--- config.mk ---
export PLATFORM = ihp-sg13g2
export DESIGN_NAME = vrc_dwell_timer
export DESIGN_NICKNAME = d
export VERILOG_FILES = /design/src/rtl/vrc_dwell_timer.sv
export SDC_FILE = /design/constraint.sdc
export NUM_CORES = 1
export LEC_CHECK = 0
export BUFFER_PORTS_ARGS = -buffer_cell sg13g2_buf_4
export CORE_AREA = 18 18 81 84
export DETAILED_ROUTE_END_ITERATION = 6
export DIE_AREA = 0 0 99 102
export GPL_TIMING_DRIVEN = 0
export PLACE_DENSITY = 0.37
export REMOVE_ABC_BUFFERS = 1
export SYNTH_ARGS = -nofsm -noshare
export SYNTH_HDL_FRONTEND = slang
export SYNTH_SLANG_ARGS = --single-unit
--- constraint.sdc ---
create_clock -name i_clk -period 0.8 [get_ports i_clk]
set_input_delay 0.16 -clock i_clk [delete_from_list [all_inputs] [get_ports i_clk]]
set_output_delay 0.16 -clock i_clk [all_outputs]
set_load 0.005 [all_outputs]
--- src/rtl/vrc_dwell_timer.sv ---
// Per-vector dwell counter for the response checker.
// Flags the sample cycle and the last cycle of each dwell.
module vrc_dwell_timer #(
  parameter int DWELL  = 10,
  parameter int SETTLE = 2
) (
  input  logic i_clk,
  input  logic i_rst_n,
  input  logic i_clr,
  input  logic i_en,
  output logic o_sample_tick,
  output logic o_last_tick
);

  logic [7:0] r_cnt;

  assign o_sample_tick = (r_cnt == 8'(SETTLE));
  assign o_last_tick   = (r_cnt == 8'(DWELL - 1));

  // Count 0..DWELL-1 while enabled, wrapping at the end of each dwell
  always_ff @(posedge i_clk or negedge i_rst_n) begin
    if (!i_rst_n) begin
      r_cnt <= '0;
    end else if (i_clr) begin
      r_cnt <= '0;
    end else if (i_en) begin
      r_cnt <= o_last_tick ? 8'd0 : r_cnt + 8'd1;
    end
  end

endmodule

Word level (Yosys, flattened, before mapping)
Cells that the tools add are included.
{ "word_totals": {"in_bits": 4, "wordCells": 8, "ff_bits": 8} }
{ "classes": {"add_sub_neg": 1, "eq_ne": 2, "reduce_logical": 1, "mux": 3} }
{ "op_table": {"columns": ["operator", "n"], "rows": [
  ["2-to-1 mux 8 bit", 3],
  ["adder 8 x 1 -> 8 bit (second input constant)", 1],
  ["== test 8 x 2 -> 1 bit (second input constant)", 1],
  ["== test 8 x 4 -> 1 bit (second input constant)", 1],
  ["nonzero test 2 bit", 1]
]} }

Depth between registers and ports, before layout
Gate-level depths: netlist of the first run.
{ "logic_depth": {"ltp_word": 4, "mapped_depth": 3} }

Least setup slack after synthesis of the first run
OpenSTA, ideal clock, no wires.
{ "synth_path": {"path_kind": "reg-to-reg", "from": "register r_cnt[0]", "to": "register r_cnt[6]", "arrival_time_ns": 0.711, "required_ns": 0.678, "setup_slack_ns": -0.033, "setup_ns": 0.122, "path_stages_with_launch": 4, "cell_sequence": "dfrbpq_1 > nand4_1 > nor3_2 > mux2_1"} }
{ "synth_via": {"elab_chain_len": 4, "elab_cells_between_ends": 5, "cone_classes": "add/sub (1); eq/ne (1); mux (3)"} }
{ "synth_lines": {"columns": ["item", "line", "rtl"], "rows": [
  ["from (decl)", "15", "logic [7:0] r_cnt;"],
  ["from (signal assigned)", "27", "r_cnt <= o_last_tick ? 8'd0 : r_cnt + 8'd1;"],
  ["adder 8 x 1 -> 8 bit or == test 8 x 4 -> 1 bit (tied branches)", "27, 18", null],
  ["2-to-1 mux 8 bit *", "27", null],
  ["2-to-1 mux 8 bit *", "26", "end else if (i_en) begin"],
  ["2-to-1 mux 8 bit *", "24", "end else if (i_clr) begin"]
]} }
Every way passes the cells marked *; elsewhere a longest branch is shown, timed or not. The select of a mux whose other input is x is not followed.
A chain may end at the register's enable or synchronous reset.

Final worst setup path of the first run
{ "layout_path": {"from": "register r_cnt[7]", "to": "output port o_last_tick"} }
{ "layout_via": {"elab_chain_len": 1} }
{ "layout_lines": {"columns": ["item", "line", "rtl"], "rows": [
  ["== test 8 x 4 -> 1 bit", "18", "assign o_last_tick = (r_cnt == 8'(DWELL - 1));"],
  ["to (decl)", "12", "output logic o_last_tick"]
]} }
No other way between the ends.

==> results_tabular.tex, run 1 <==
\begin{tabular}{lr}
\hline
Metric & Value \\
\hline
\multicolumn{2}{l}{\textbf{Setup path}} \\
Critical setup path kind & flop to output pin \\
Data arrival time of the worst path & 870 ps \\
Max Fanout on Critical Path & 4 \\
Critical path's largest stage delay & about 270 ps \\
Sort of element at the start of the critical path & flop \\
Worst path cell trace & or4\_1, nor4\_2, buf\_4 \\
Max stage delay cell, worst path & sg13g2\_or4\_1 \\
Number of buffer and inverter instances along the worst setup path & 1 \\
Required time reported for the critical path endpoint & between 600 and 700 ps \\
Cell class contributing the biggest share of worst-path delay & simple AND/OR/NAND/NOR gates \\
Crit end category & output pin \\
\multicolumn{2}{l}{\textbf{Timing}} \\
Number of failing hold endpoints at the final stage & 0 \\
Final setup viols & 7 \\
Count of final max-slew check failures & 0 \\
Transition time of the tightest slew-check pin & 159 ps \\
Final cycle utilization of the critical path & 1.29 \\
RSZ-0062 raised after global routing & yes \\
Final setup margin & -228 ps \\
Setup clock skew after layout & 3.60 ps \\
Timing-limited maximum frequency & 973 MHz \\
Min Clock Period, post-route & 1030 ps \\
Rel. slew slack & 0.937 \\
Pins over their fanout limit & 0 \\
Worst hold-check slack & 214 ps \\
\multicolumn{2}{l}{\textbf{Synth}} \\
Cell count after synthesis & 50 \\
Post-synthesis instance area & 824 sq um \\
Post-synthesis average cell area & 16.5 sq um \\
Fraction of synthesized cell area taken by the top area cell type & 0.476 \\
Largest area contributor in the synthesized netlist & sg13g2\_dfrbpq\_1 \\
Most used standard cell by instance count after synthesis & sg13g2\_dfrbpq\_1 \\
Part of the Yosys area used for sequential elements & 0.476 \\
Most area-consuming cells after synthesis & sg13g2\_dfrbpq\_1, sg13g2\_nor4\_1, sg13g2\_mux2\_1 \\
Number of flip-flops and latches in the synthesized netlist & 8 \\
Top flip-flop cell by instance count after synthesis & sg13g2\_dfrbpq\_1 \\
Count of unique library cells instantiated by Yosys & 24 \\
Synth top cells by count & sg13g2\_dfrbpq\_1, sg13g2\_nand2\_1, sg13g2\_nor2\_1, sg13g2\_nor4\_1 \\
Number of warnings reported in the yosys synthesis log & 1 \\
\multicolumn{2}{l}{\textbf{Placed design}} \\
Post-place instance area & 918 sq um \\
Setup WS pre-CTS & -198 ps \\
I/O Buffers & 5 \\
Final weighted congestion in routability-driven placement & between 0.4 and 0.5 \\
Total instance count after detailed placement & 58 \\
HPWL after detailed placement & around 1.1 mm \\
\multicolumn{2}{l}{\textbf{Finish}} \\
Fraction of final layout cells with drive strength greater than 1 & 0.304 \\
Number of filler cells placed in the layout & 293 \\
Number of inserted diodes & 0 \\
Final nets & 75 \\
Largest registers ranked by flip-flop count & r\_cnt: 8 flops \\
Final Cell Area & $\sim$0.0011 sq mm \\
Area growth syn-to-layout & 30.8\% \\
Flip-flop count of the largest register after layout & 8 \\
Number of standard cells in the final layout excluding fillers & 69 \\
Register ranked first by flip-flop count & r\_cnt \\
\multicolumn{2}{l}{\textbf{Global route}} \\
Maximum number of pins on one net before global-route repair & 9 \\
Number of global-route vias before repair & 469 \\
First-pass GRT wire length & 2.86 mm \\
Initial antenna violation count & 0 \\
Global routing usage summed across all routing layers & 0.0265 \\
Global route total overflow & 0 \\
\multicolumn{2}{l}{\textbf{Floorplan}} \\
N\_taps & 0 \\
I/O Pins & 6 \\
Chip width & between 90 and 100 microns \\
Core region area & 0.00401 sq mm \\
Initial core utilization & 0.205 \\
Die height & $\sim$100 microns \\
Area of the die & 0.0101 sq mm \\
Row count & 17 \\
\multicolumn{2}{l}{\textbf{Routing}} \\
Number of search-and-repair iterations in the first detailed-routing pass & 3 \\
Final routed DRC violation total & 0 \\
Average routed wire per standard cell & roughly 24 microns \\
Number of vias in the routed layout & 431 \\
Remaining antenna violation count & 0 \\
Vias per Instance & $\sim$6.2 \\
DRC marker count from the first detailed-route iteration & 16 \\
Routed wire length & 1.64 mm \\
\multicolumn{2}{l}{\textbf{Power and ir drop}} \\
Max IR drop VDD & 0.00701 V \\
Lkg Pwr & 184 nW \\
Power density of the placed cells & $\sim$730 mW/mm\^{}2 \\
\multicolumn{2}{l}{\textbf{Hold path}} \\
Hold/Removal Path Class & input port to flop \\
\multicolumn{2}{l}{\textbf{Run}} \\
Number of max-capacitance violations reported & 0 \\
\multicolumn{2}{l}{\textbf{Status}} \\
Failing checks & setup timing \\
Run status & complete, but fails checks \\
\multicolumn{2}{l}{\textbf{Clock tree}} \\
CTS tree & built \\
Sink Count & 8 \\
CTS H-tree depth & 1 \\
Clock transition at the registers of the reported paths & 50 ps \\
Buffer cell driving the clock tree root & sg13g2\_buf\_2 \\
CTS Buffer Depth & 2 \\
Number of buffers added by the clock tree synthesis step & 3 \\
Clock latency reported for the late side of the worst-skew pair & 150 ps \\
\hline
\end{tabular}
==> cell usage in the layout (no fill, tap or decap) <==
| cell type | n |
|---|---|
| sg13g2_nand2b_1 | 1 |
| sg13g2_buf_1 | 8 |
| sg13g2_and4_1 | 1 |
| sg13g2_nor4_2 | 3 |
| sg13g2_and3_1 | 1 |
| sg13g2_or4_1 | 1 |
| sg13g2_inv_1 | 2 |
| sg13g2_o21ai_1 | 3 |
| sg13g2_or2_1 | 1 |
| sg13g2_nand3b_1 | 1 |
| sg13g2_xnor2_1 | 1 |
| sg13g2_nor2_1 | 4 |
| sg13g2_dfrbpq_2 | 4 |
| sg13g2_buf_4 | 6 |
| sg13g2_mux2_1 | 2 |
| sg13g2_or3_1 | 2 |
| sg13g2_nor4_1 | 1 |
| sg13g2_buf_2 | 5 |
| sg13g2_buf_8 | 1 |
| sg13g2_nor2b_1 | 2 |
| sg13g2_nand3_1 | 1 |
| sg13g2_dfrbpq_1 | 4 |
| sg13g2_nand4_1 | 3 |
| sg13g2_nand2_1 | 4 |
| sg13g2_nor3_2 | 2 |
| sg13g2_and2_1 | 1 |
| sg13g2_a21oi_1 | 3 |
| sg13g2_xor2_1 | 1 |
==> logic make-up after synthesis <==
kind of cell              Yosys count  synth area share
DFF                                 8             0.476
buffers and inverters               3            0.0220
and+or+nand+nor                    29             0.357
muxes                               2            0.0441
AOI/OAI and AO/OA                   6            0.0661
xor gates and xnor gates            2            0.0352
==> layout make-up <==
| type | instances | area (sq um) | share of cell area |
|---|---|---|---|
| Multi-Input combinational cell | 39 | 454 | 0.421 |
| Sequential cell | 8 | 399 | 0.370 |
| Timing Repair Buffer | 17 | 187 | 0.173 |
| Clock buffer | 3 | 27.2 | 0.0253 |
| Inverter | 2 | 10.9 | 0.0101 |
==> per-layer routing <==
layer	GRT usage	vias up	routed length (microns)
Metal5	0	-	0
Metal4	0	0	0
Metal3	0.0479	0	775
Metal2	0.0588	204	868
Metal1	-	227	-
==> through the flow <==
step                      setup TNS [ps]  total power [mW]   util
final                               -753             0.782  0.269
after global routing               -1380             0.815  0.269
after CTS                           -664             0.787  0.266
after detailed placement           -1010             0.615  0.229
after global placement              -739             0.613  0.222
after floorplan                    -38.8             0.582      -
==> power breakdown <==
part	switching, mW	total (mW)	internal, mW
registers	0.00922	0.562	0.553
clock network	0.0855	0.160	0.0742
logic	0.0290	0.0599	0.0309
==> path summary, 6_finish.rpt <==
kind / start / end / slack [ps] / cells after the start
max in group asynchronous: i_rst_n / r_cnt[2] / 550 / 1
max reg2reg: r_cnt[7] / r_cnt[3] / -70 / 4
min in group asynchronous: i_rst_n / r_cnt[7] / 230 / 1
min: i_en / r_cnt[0] / 210 / 3
min reg2reg: r_cnt[5] / r_cnt[5] / 340 / 2
max: r_cnt[7] / o_last_tick / -230 / 3
==> timing repair <==
| item | CTS | global route |
|---|---|---|
| pin swaps | 6 | 2 |
| hold buffers | 0 | 0 |
| setup buffers | 7 | 2 |
| setup endpoints to repair | 7 | 8 |
| endpoints found under the hold margin | 0 | 0 |
| gates resized for setup | 11 | 2 |
==> worst min-delay path: stages <==
cell and delay, ps:
sg13g2_buf_4 70, sg13g2_xnor2_1 70, sg13g2_nor2_1 30
Note: power is estimated with default switching activity, not from simulation.
==> run 2: changes to the inputs <==
--- a/config.mk
+++ b/config.mk
@@ -5,6 +5,7 @@
 export SDC_FILE = /design/constraint.sdc
 export NUM_CORES = 1
 export LEC_CHECK = 0
+export ABC_AREA = 1
 export BUFFER_PORTS_ARGS = -buffer_cell sg13g2_buf_4
 export CORE_AREA = 18 18 81 84
 export DETAILED_ROUTE_END_ITERATION = 6
@@ -12,6 +13,7 @@
 export GPL_TIMING_DRIVEN = 0
 export PLACE_DENSITY = 0.37
 export REMOVE_ABC_BUFFERS = 1
+export SETUP_SLACK_MARGIN = 0.1
 export SYNTH_ARGS = -nofsm -noshare
 export SYNTH_HDL_FRONTEND = slang
 export SYNTH_SLANG_ARGS = --single-unit
==> run 2 against run 1 <==
The flow still finishes with violations (setup timing). Wire length fell by 1.8%. Clock power about the same. Sequential power decreased by 0.7%. Register-to-register slack got worse by 70 ps. Maximum frequency rose by 6.0%. Synthesized cell count increased by 8.0%. Total power up 0.31%. Synthesized area fell by 2.6%. Global-route usage fell by 0.073 points. Flip-flop and latch count did not move. Combinational power increased by 5.2%. Critical path type unchanged.
==> results_tabular.tex, run 2 <==
\begin{tabular}{lr}
\hline
Metric & Value \\
\hline
\multicolumn{2}{l}{\textbf{Timing}} \\
Setup clock skew after layout & around 1.7 ps \\
Final setup viols & 9 \\
Rel. slew slack & 0.939 \\
Pins over their fanout limit & 0 \\
Min Clock Period, post-route & 970 ps \\
Count of final max-slew check failures & 0 \\
Number of failing hold endpoints at the final stage & 0 \\
RSZ-0062 raised after global routing & yes \\
Transition time of the tightest slew-check pin & 153 ps \\
Timing-limited maximum frequency & just over 1000 MHz \\
Summed negative setup slack over all endpoints & -778 ps \\
Final setup margin & -170 ps \\
Final cycle utilization of the critical path & 1.21 \\
\multicolumn{2}{l}{\textbf{Clock tree}} \\
Number of buffers added by the clock tree synthesis step & 3 \\
Clock transition at the registers of the reported paths & about 50 ps \\
Sink Count & 8 \\
Buffer cell driving the clock tree root & sg13g2\_buf\_2 \\
Post-CTS Hold Fix Bufs & 0 \\
CTS H-tree depth & 1 \\
CTS Buffer Depth & 2 \\
Clock latency reported for the late side of the worst-skew pair & 150 ps \\
CTS tree & built \\
\multicolumn{2}{l}{\textbf{Finish}} \\
Util after Layout & 0.268 \\
Number of filler cells placed in the layout & approximately 300 \\
Final nets & 85 \\
Leading cell type in the layout, fill and taps excluded & sg13g2\_buf\_1 \\
Final Cell Area & roughly 0.0011 sq mm \\
Register ranked first by flip-flop count & r\_cnt \\
Leading cell types in the layout, fill and taps excluded & sg13g2\_buf\_1, sg13g2\_nand2\_1, sg13g2\_dfrbpq\_2 \\
Flip-flop count of the largest register after layout & 8 \\
Number of inserted diodes & 0 \\
Storage cell area & 406 sq um \\
Fraction of final layout cells with drive strength greater than 1 & 0.367 \\
Area taken by multi-input logic gates & 392 sq um \\
Area growth syn-to-layout & 33.9\% \\
Largest registers ranked by flip-flop count & r\_cnt: 8 flops \\
\multicolumn{2}{l}{\textbf{Hold path}} \\
Hold/Removal Path Class & input port to flop \\
Worst hold start & i\_clr \\
\multicolumn{2}{l}{\textbf{Synth}} \\
Count of unique library cells instantiated by Yosys & 19 \\
Part of the Yosys area used for sequential elements & 0.489 \\
Cell count after synthesis & 54 \\
Number of warnings reported in the yosys synthesis log & 1 \\
Post-synthesis instance area & 802 sq um \\
Top flip-flop cell by instance count after synthesis & sg13g2\_dfrbpq\_1 \\
Largest area contributor in the synthesized netlist & sg13g2\_dfrbpq\_1 \\
Synth top cells by count & sg13g2\_dfrbpq\_1, sg13g2\_nand2\_1, sg13g2\_inv\_1 \\
Post-synthesis average cell area & 14.9 sq um \\
Number of flip-flops and latches in the synthesized netlist & 8 \\
Fraction of synthesized cell area taken by the top area cell type & 0.489 \\
Most area-consuming cells after synthesis & sg13g2\_dfrbpq\_1, sg13g2\_nand2\_1, sg13g2\_inv\_1 \\
\multicolumn{2}{l}{\textbf{Power and ir drop}} \\
Part of the total power dissipated in the clock network & 0.208 \\
Power dissipated by switching net loads & 128 uW \\
Power density of the placed cells & 730 mW/mm\^{}2 \\
Power, Total & 784 uW \\
Max IR drop VDD & between 0.003 and 0.004 V \\
Combinational fraction of design power & 0.080 \\
Switch share & 0.163 \\
Int Power & 656 uW \\
Lkg Pwr & 183 nW \\
Part of the total power dissipated in sequential elements & 0.712 \\
\multicolumn{2}{l}{\textbf{Setup path}} \\
Most frequent CP cell & sg13g2\_nor2\_2 \\
Critical path's largest stage delay & 190 ps \\
Critical setup path kind & flop to output pin \\
Data arrival time of the worst path & just over 800 ps \\
Worst path cell trace & nor2\_2, nand3\_1, buf\_2, nor2\_2, buf\_4 \\
Max stage delay cell, worst path & sg13g2\_dfrbpq\_2 \\
FF-to-FF Start & r\_cnt[5] \\
Crit path launch & r\_cnt[5] \\
Required time reported for the critical path endpoint & 640 ps \\
Crit end category & output pin \\
Max Fanout on Critical Path & 2 \\
Sort of element at the start of the critical path & flop \\
\multicolumn{2}{l}{\textbf{Global route}} \\
Global route total overflow & 0 \\
First-pass GRT wire length & 2.73 mm \\
Initial antenna violation count & 0 \\
Maximum number of pins on one net before global-route repair & 9 \\
Number of global-route vias before repair & 478 \\
Global routing usage summed across all routing layers & 0.0258 \\
\multicolumn{2}{l}{\textbf{Status}} \\
Failing checks & setup timing \\
Run status & complete, but fails checks \\
\multicolumn{2}{l}{\textbf{Floorplan}} \\
Row count & 17 \\
Die height & 102 microns \\
Core region area & 0.00401 sq mm \\
I/O Pins & 6 \\
N\_taps & 0 \\
Chip width & 99 microns \\
Initial core utilization & 0.200 \\
Area of the die & 0.0101 sq mm \\
\multicolumn{2}{l}{\textbf{Placed design}} \\
HPWL after detailed placement & between 1 and 1.5 mm \\
Final weighted congestion in routability-driven placement & 0.456 \\
Setup WS pre-CTS & -121 ps \\
I/O Buffers & 5 \\
Post-place instance area & 875 sq um \\
\multicolumn{2}{l}{\textbf{Routing}} \\
Final routed DRC violation total & 0 \\
Number of search-and-repair iterations in the first detailed-routing pass & 4 \\
Routed wire length & 1.62 mm \\
Number of vias in the routed layout & 434 \\
Remaining antenna violation count & 0 \\
Vias per Instance & 5.49 \\
DRC marker count from the first detailed-route iteration & 27 \\
Average routed wire per standard cell & 20.4 microns \\
\multicolumn{2}{l}{\textbf{Run}} \\
Number of max-capacitance violations reported & 0 \\
\hline
\end{tabular}
run 2: cell types whose count changed after synthesis, moves of 2 or more:
| cell | delta |
|---|---|
| sg13g2_nor2_2 | +2 |
| sg13g2_or3_1 | -2 |
| sg13g2_nand2_1 | +4 |
| sg13g2_inv_1 | +5 |
| sg13g2_nor4_1 | -3 |
| sg13g2_nand3_1 | +2 |
| sg13g2_nand2_2 | +2 |
| sg13g2_mux2_1 | -2 |
run 2: critical path: cells and delay by family (launching register included):
| family | cells | cell delay (ps) |
|---|---|---|
| flip-flops | 1 | 190 |
| AND/OR/NAND/NOR | 3 | 250 |
| buffers and inverters | 2 | 220 |
run 2: cell families after synthesis:
group / synth area share
DFF: 0.489
buffers and inverters: 0.0611
xor gates and xnor gates: 0.0362
and+or+nand+nor: 0.319
AOI/OAI and AO/OA: 0.0950
run 2: routing by layer:
layer / global-route usage / wire, microns / up-vias
Metal2: 0.0654 / 904 / 186
Metal3: 0.0401 / 674 / 14
Metal4: 0 / 36 / 0
Metal1: - / - / 234
Metal5: 0 / 0 / -
run 2: area by class of cell:
cell class / instances / area share
timing repair buffer: 22 / 0.184
multi-input combinational: 38 / 0.365
inverter: 8 / 0.0473
sequential: 8 / 0.378
clock buffer: 3 / 0.0253
run 2: worst paths after layout:
check | to | slack, ps | cells past startpoint
min | r_cnt[4] | 150 | 2
max in group asynchronous | r_cnt[7] | 550 | 1
min reg2reg | r_cnt[7] | 370 | 4
max | o_last_tick | -170 | 5
min in group asynchronous | r_cnt[0] | 230 | 1
max reg2reg | r_cnt[3] | -140 | 6
run 2: through the flow:
step                      std cells  hold WS [ps]
after floorplan                  54           219
after CTS                        77           151
final                            79           152
after global routing             79           144
after detailed placement         59           291
after global placement           59           289
run 2: what timing repair did:
action	in CTS	in global routing
pin swaps	7	2
gates cloned	0	0
resized for setup	13	2
setup buffers	15	2
setup endpoints to repair	9	9
endpoints found under the hold margin	0	0
run 2: power by group through the flow:
stage | combinational, mW | sequential (mW) | clock (mW)
2_1_floorplan | 0.0215 | 0.564 | 0
3_3_place_gp | 0.0459 | 0.567 | 0
3_5_place_dp | 0.0453 | 0.567 | 0
4_1_cts | 0.0612 | 0.558 | 0.170
5_1_grt | 0.0705 | 0.557 | 0.188
6_report | 0.0630 | 0.558 | 0.163
==> run 3: changes to the inputs <==
--- a/config.mk
+++ b/config.mk
@@ -11,7 +11,7 @@
 export DETAILED_ROUTE_END_ITERATION = 6
 export DIE_AREA = 0 0 99 102
 export GPL_TIMING_DRIVEN = 0
-export PLACE_DENSITY = 0.37
+export PLACE_DENSITY_LB_ADDON = 0.1
 export REMOVE_ABC_BUFFERS = 1
 export SETUP_SLACK_MARGIN = 0.1
 export SYNTH_ARGS = -nofsm -noshare
==> run 3 against run 2 <==
The run still ends with setup timing unresolved. Sequential share of layout area is 0.59 points lower. Hold slack worse by 1.5 ps. Critical path depth unchanged. Setup slack worse by 15 ps. Critical path type unchanged. Critical endpoint unchanged. Largest power group unchanged. Highest routed layer unchanged.
==> results_tabular.tex, run 3 (synthesis gave the netlist of run 2 again) <==
\begin{tabular}{lr}
\hline
Metric & Value \\
\hline
\multicolumn{2}{l}{\textbf{Status}} \\
Run status & complete, but fails checks \\
Failing checks & setup timing \\
\multicolumn{2}{l}{\textbf{Finish}} \\
Largest registers ranked by flip-flop count & r\_cnt: 8 flops \\
Final nets & 85 \\
Fraction of final layout cells with drive strength greater than 1 & 0.392 \\
Final Cell Area & $\sim$0.0011 sq mm \\
Leading cell types in the layout, fill and taps excluded & sg13g2\_buf\_1, sg13g2\_nand2\_1, sg13g2\_inv\_1, sg13g2\_buf\_2, sg13g2\_dfrbpq\_2 \\
Number of inserted diodes & 0 \\
Util after Layout & 0.270 \\
Leading cell type in the layout, fill and taps excluded & sg13g2\_buf\_1 \\
Flip-flop count of the largest register after layout & 8 \\
Area growth syn-to-layout & 34.8\% \\
Register ranked first by flip-flop count & r\_cnt \\
\multicolumn{2}{l}{\textbf{Setup path}} \\
Max Fanout on Critical Path & 2 \\
Required time reported for the critical path endpoint & 640 ps \\
Data arrival time of the worst path & $\sim$820 ps \\
Sort of element at the start of the critical path & flop \\
Crit end category & output pin \\
Critical setup path kind & flop to output pin \\
\multicolumn{2}{l}{\textbf{Clock tree}} \\
Clock transition at the registers of the reported paths & 50 ps \\
Sink Count & 8 \\
CTS tree & built \\
Clock latency reported for the late side of the worst-skew pair & 150 ps \\
CTS Buffer Depth & 2 \\
Post-CTS Hold Fix Bufs & 0 \\
Buffer cell driving the clock tree root & sg13g2\_buf\_2 \\
Number of buffers added by the clock tree synthesis step & 3 \\
CTS H-tree depth & 1 \\
\multicolumn{2}{l}{\textbf{Routing}} \\
Average routed wire per standard cell & 21.4 microns \\
Number of vias in the routed layout & 449 \\
Vias per Instance & 5.68 \\
Routed wire length & $\sim$1.7 mm \\
Number of search-and-repair iterations in the first detailed-routing pass & 2 \\
Final routed DRC violation total & 0 \\
DRC marker count from the first detailed-route iteration & 24 \\
Remaining antenna violation count & 0 \\
\multicolumn{2}{l}{\textbf{Floorplan}} \\
N\_taps & 0 \\
Chip width & $\sim$99 microns \\
Core region area & 0.00401 sq mm \\
I/O Pins & 6 \\
Die height & approximately 100 microns \\
Row count & 17 \\
Area of the die & 0.0101 sq mm \\
Initial core utilization & 0.200 \\
\multicolumn{2}{l}{\textbf{Global route}} \\
Global route total overflow & 0 \\
Global routing usage summed across all routing layers & 0.0260 \\
Initial antenna violation count & 0 \\
Number of global-route vias before repair & 463 \\
Maximum number of pins on one net before global-route repair & 9 \\
First-pass GRT wire length & around 2.8 mm \\
\multicolumn{2}{l}{\textbf{Timing}} \\
Summed negative setup slack over all endpoints & -791 ps \\
RSZ-0062 raised after global routing & yes \\
Final cycle utilization of the critical path & 1.23 \\
Timing-limited maximum frequency & 1020 MHz \\
Final setup margin & -185 ps \\
Setup clock skew after layout & between 2 and 3 ps \\
Transition time of the tightest slew-check pin & approximately 140 ps \\
Worst hold-check slack & roughly 150 ps \\
Min Clock Period, post-route & around 980 ps \\
Number of failing hold endpoints at the final stage & 0 \\
Rel. slew slack & 0.943 \\
Count of final max-slew check failures & 0 \\
Final setup viols & 9 \\
Pins over their fanout limit & 0 \\
\multicolumn{2}{l}{\textbf{Power and ir drop}} \\
Power density of the placed cells & between 700 and 800 mW/mm\^{}2 \\
Lkg Pwr & 184 nW \\
Max IR drop VDD & $\sim$0.0022 V \\
Power, Total & a little under 800 uW \\
\multicolumn{2}{l}{\textbf{Placed design}} \\
I/O Buffers & 5 \\
Post-place instance area & 875 sq um \\
Final weighted congestion in routability-driven placement & 0.440 \\
HPWL after detailed placement & 1.07 mm \\
\multicolumn{2}{l}{\textbf{Hold path}} \\
Hold/Removal Path Class & input port to flop \\
\multicolumn{2}{l}{\textbf{Run}} \\
Number of max-capacitance violations reported & 0 \\
\hline
\end{tabular}
-- run 3: per-stage QoR --
stage	cells	setup slack, ps
finish	79	-185
global route	79	-242
CTS	76	-170
detailed placement	59	-103
global placement	59	-122
floorplan	54	6.51
-- run 3: repair_timing --
item                       in CTS  in global routing
hold endpoints to repair        0                  0
setup endpoints to repair       8                 10
setup buffers                  14                  3
gates resized for setup        13                  4
pin swaps                       6                  5
-- run 3: area by class of cell --
| type | instances | area [sq um] |
|---|---|---|
| clock buffer | 3 | 27.2 |
| fill | 298 | 2930 |
| inverter | 8 | 50.8 |
| multi-input combinational | 38 | 399 |
| sequential | 8 | 403 |
| timing repair buffer | 22 | 201 |
-- run 3: final timing paths --
check,startpoint,to,slack (ps),cells after the start
max,r_cnt[4],o_last_tick,-180,5
min,i_clr,r_cnt[4],150,2
max reg2reg,r_cnt[4],r_cnt[3],-140,6
min reg2reg,r_cnt[6],r_cnt[6],380,3
max in group asynchronous,i_rst_n,r_cnt[4],550,1
min in group asynchronous,i_rst_n,r_cnt[2],230,1
-- run 3: layer usage --
layer   track usage  vias to the layer above  routed length [microns]
Metal4            0                        0                       40
Metal1            -                      234                        -
Metal5            0                        -                        0
Metal3       0.0338                        7                      612
Metal2       0.0743                      208                     1040
-- run 3: critical path, cell delays in order, from the launching register on --
cell and delay [ps]:
sg13g2_dfrbpq_2 200, sg13g2_nor2_2 60, sg13g2_nand3_1 140, sg13g2_buf_2 130
sg13g2_nor2_2 50, sg13g2_buf_4 90
-- run 3: where the power goes --
group / total, mW / switching [mW] / internal (mW)
sequential: 0.558 / 0.00620 / 0.552
clock: 0.169 / 0.0945 / 0.0744
combinational: 0.0621 / 0.0344 / 0.0277
total: 0.789 / 0.135 / 0.654
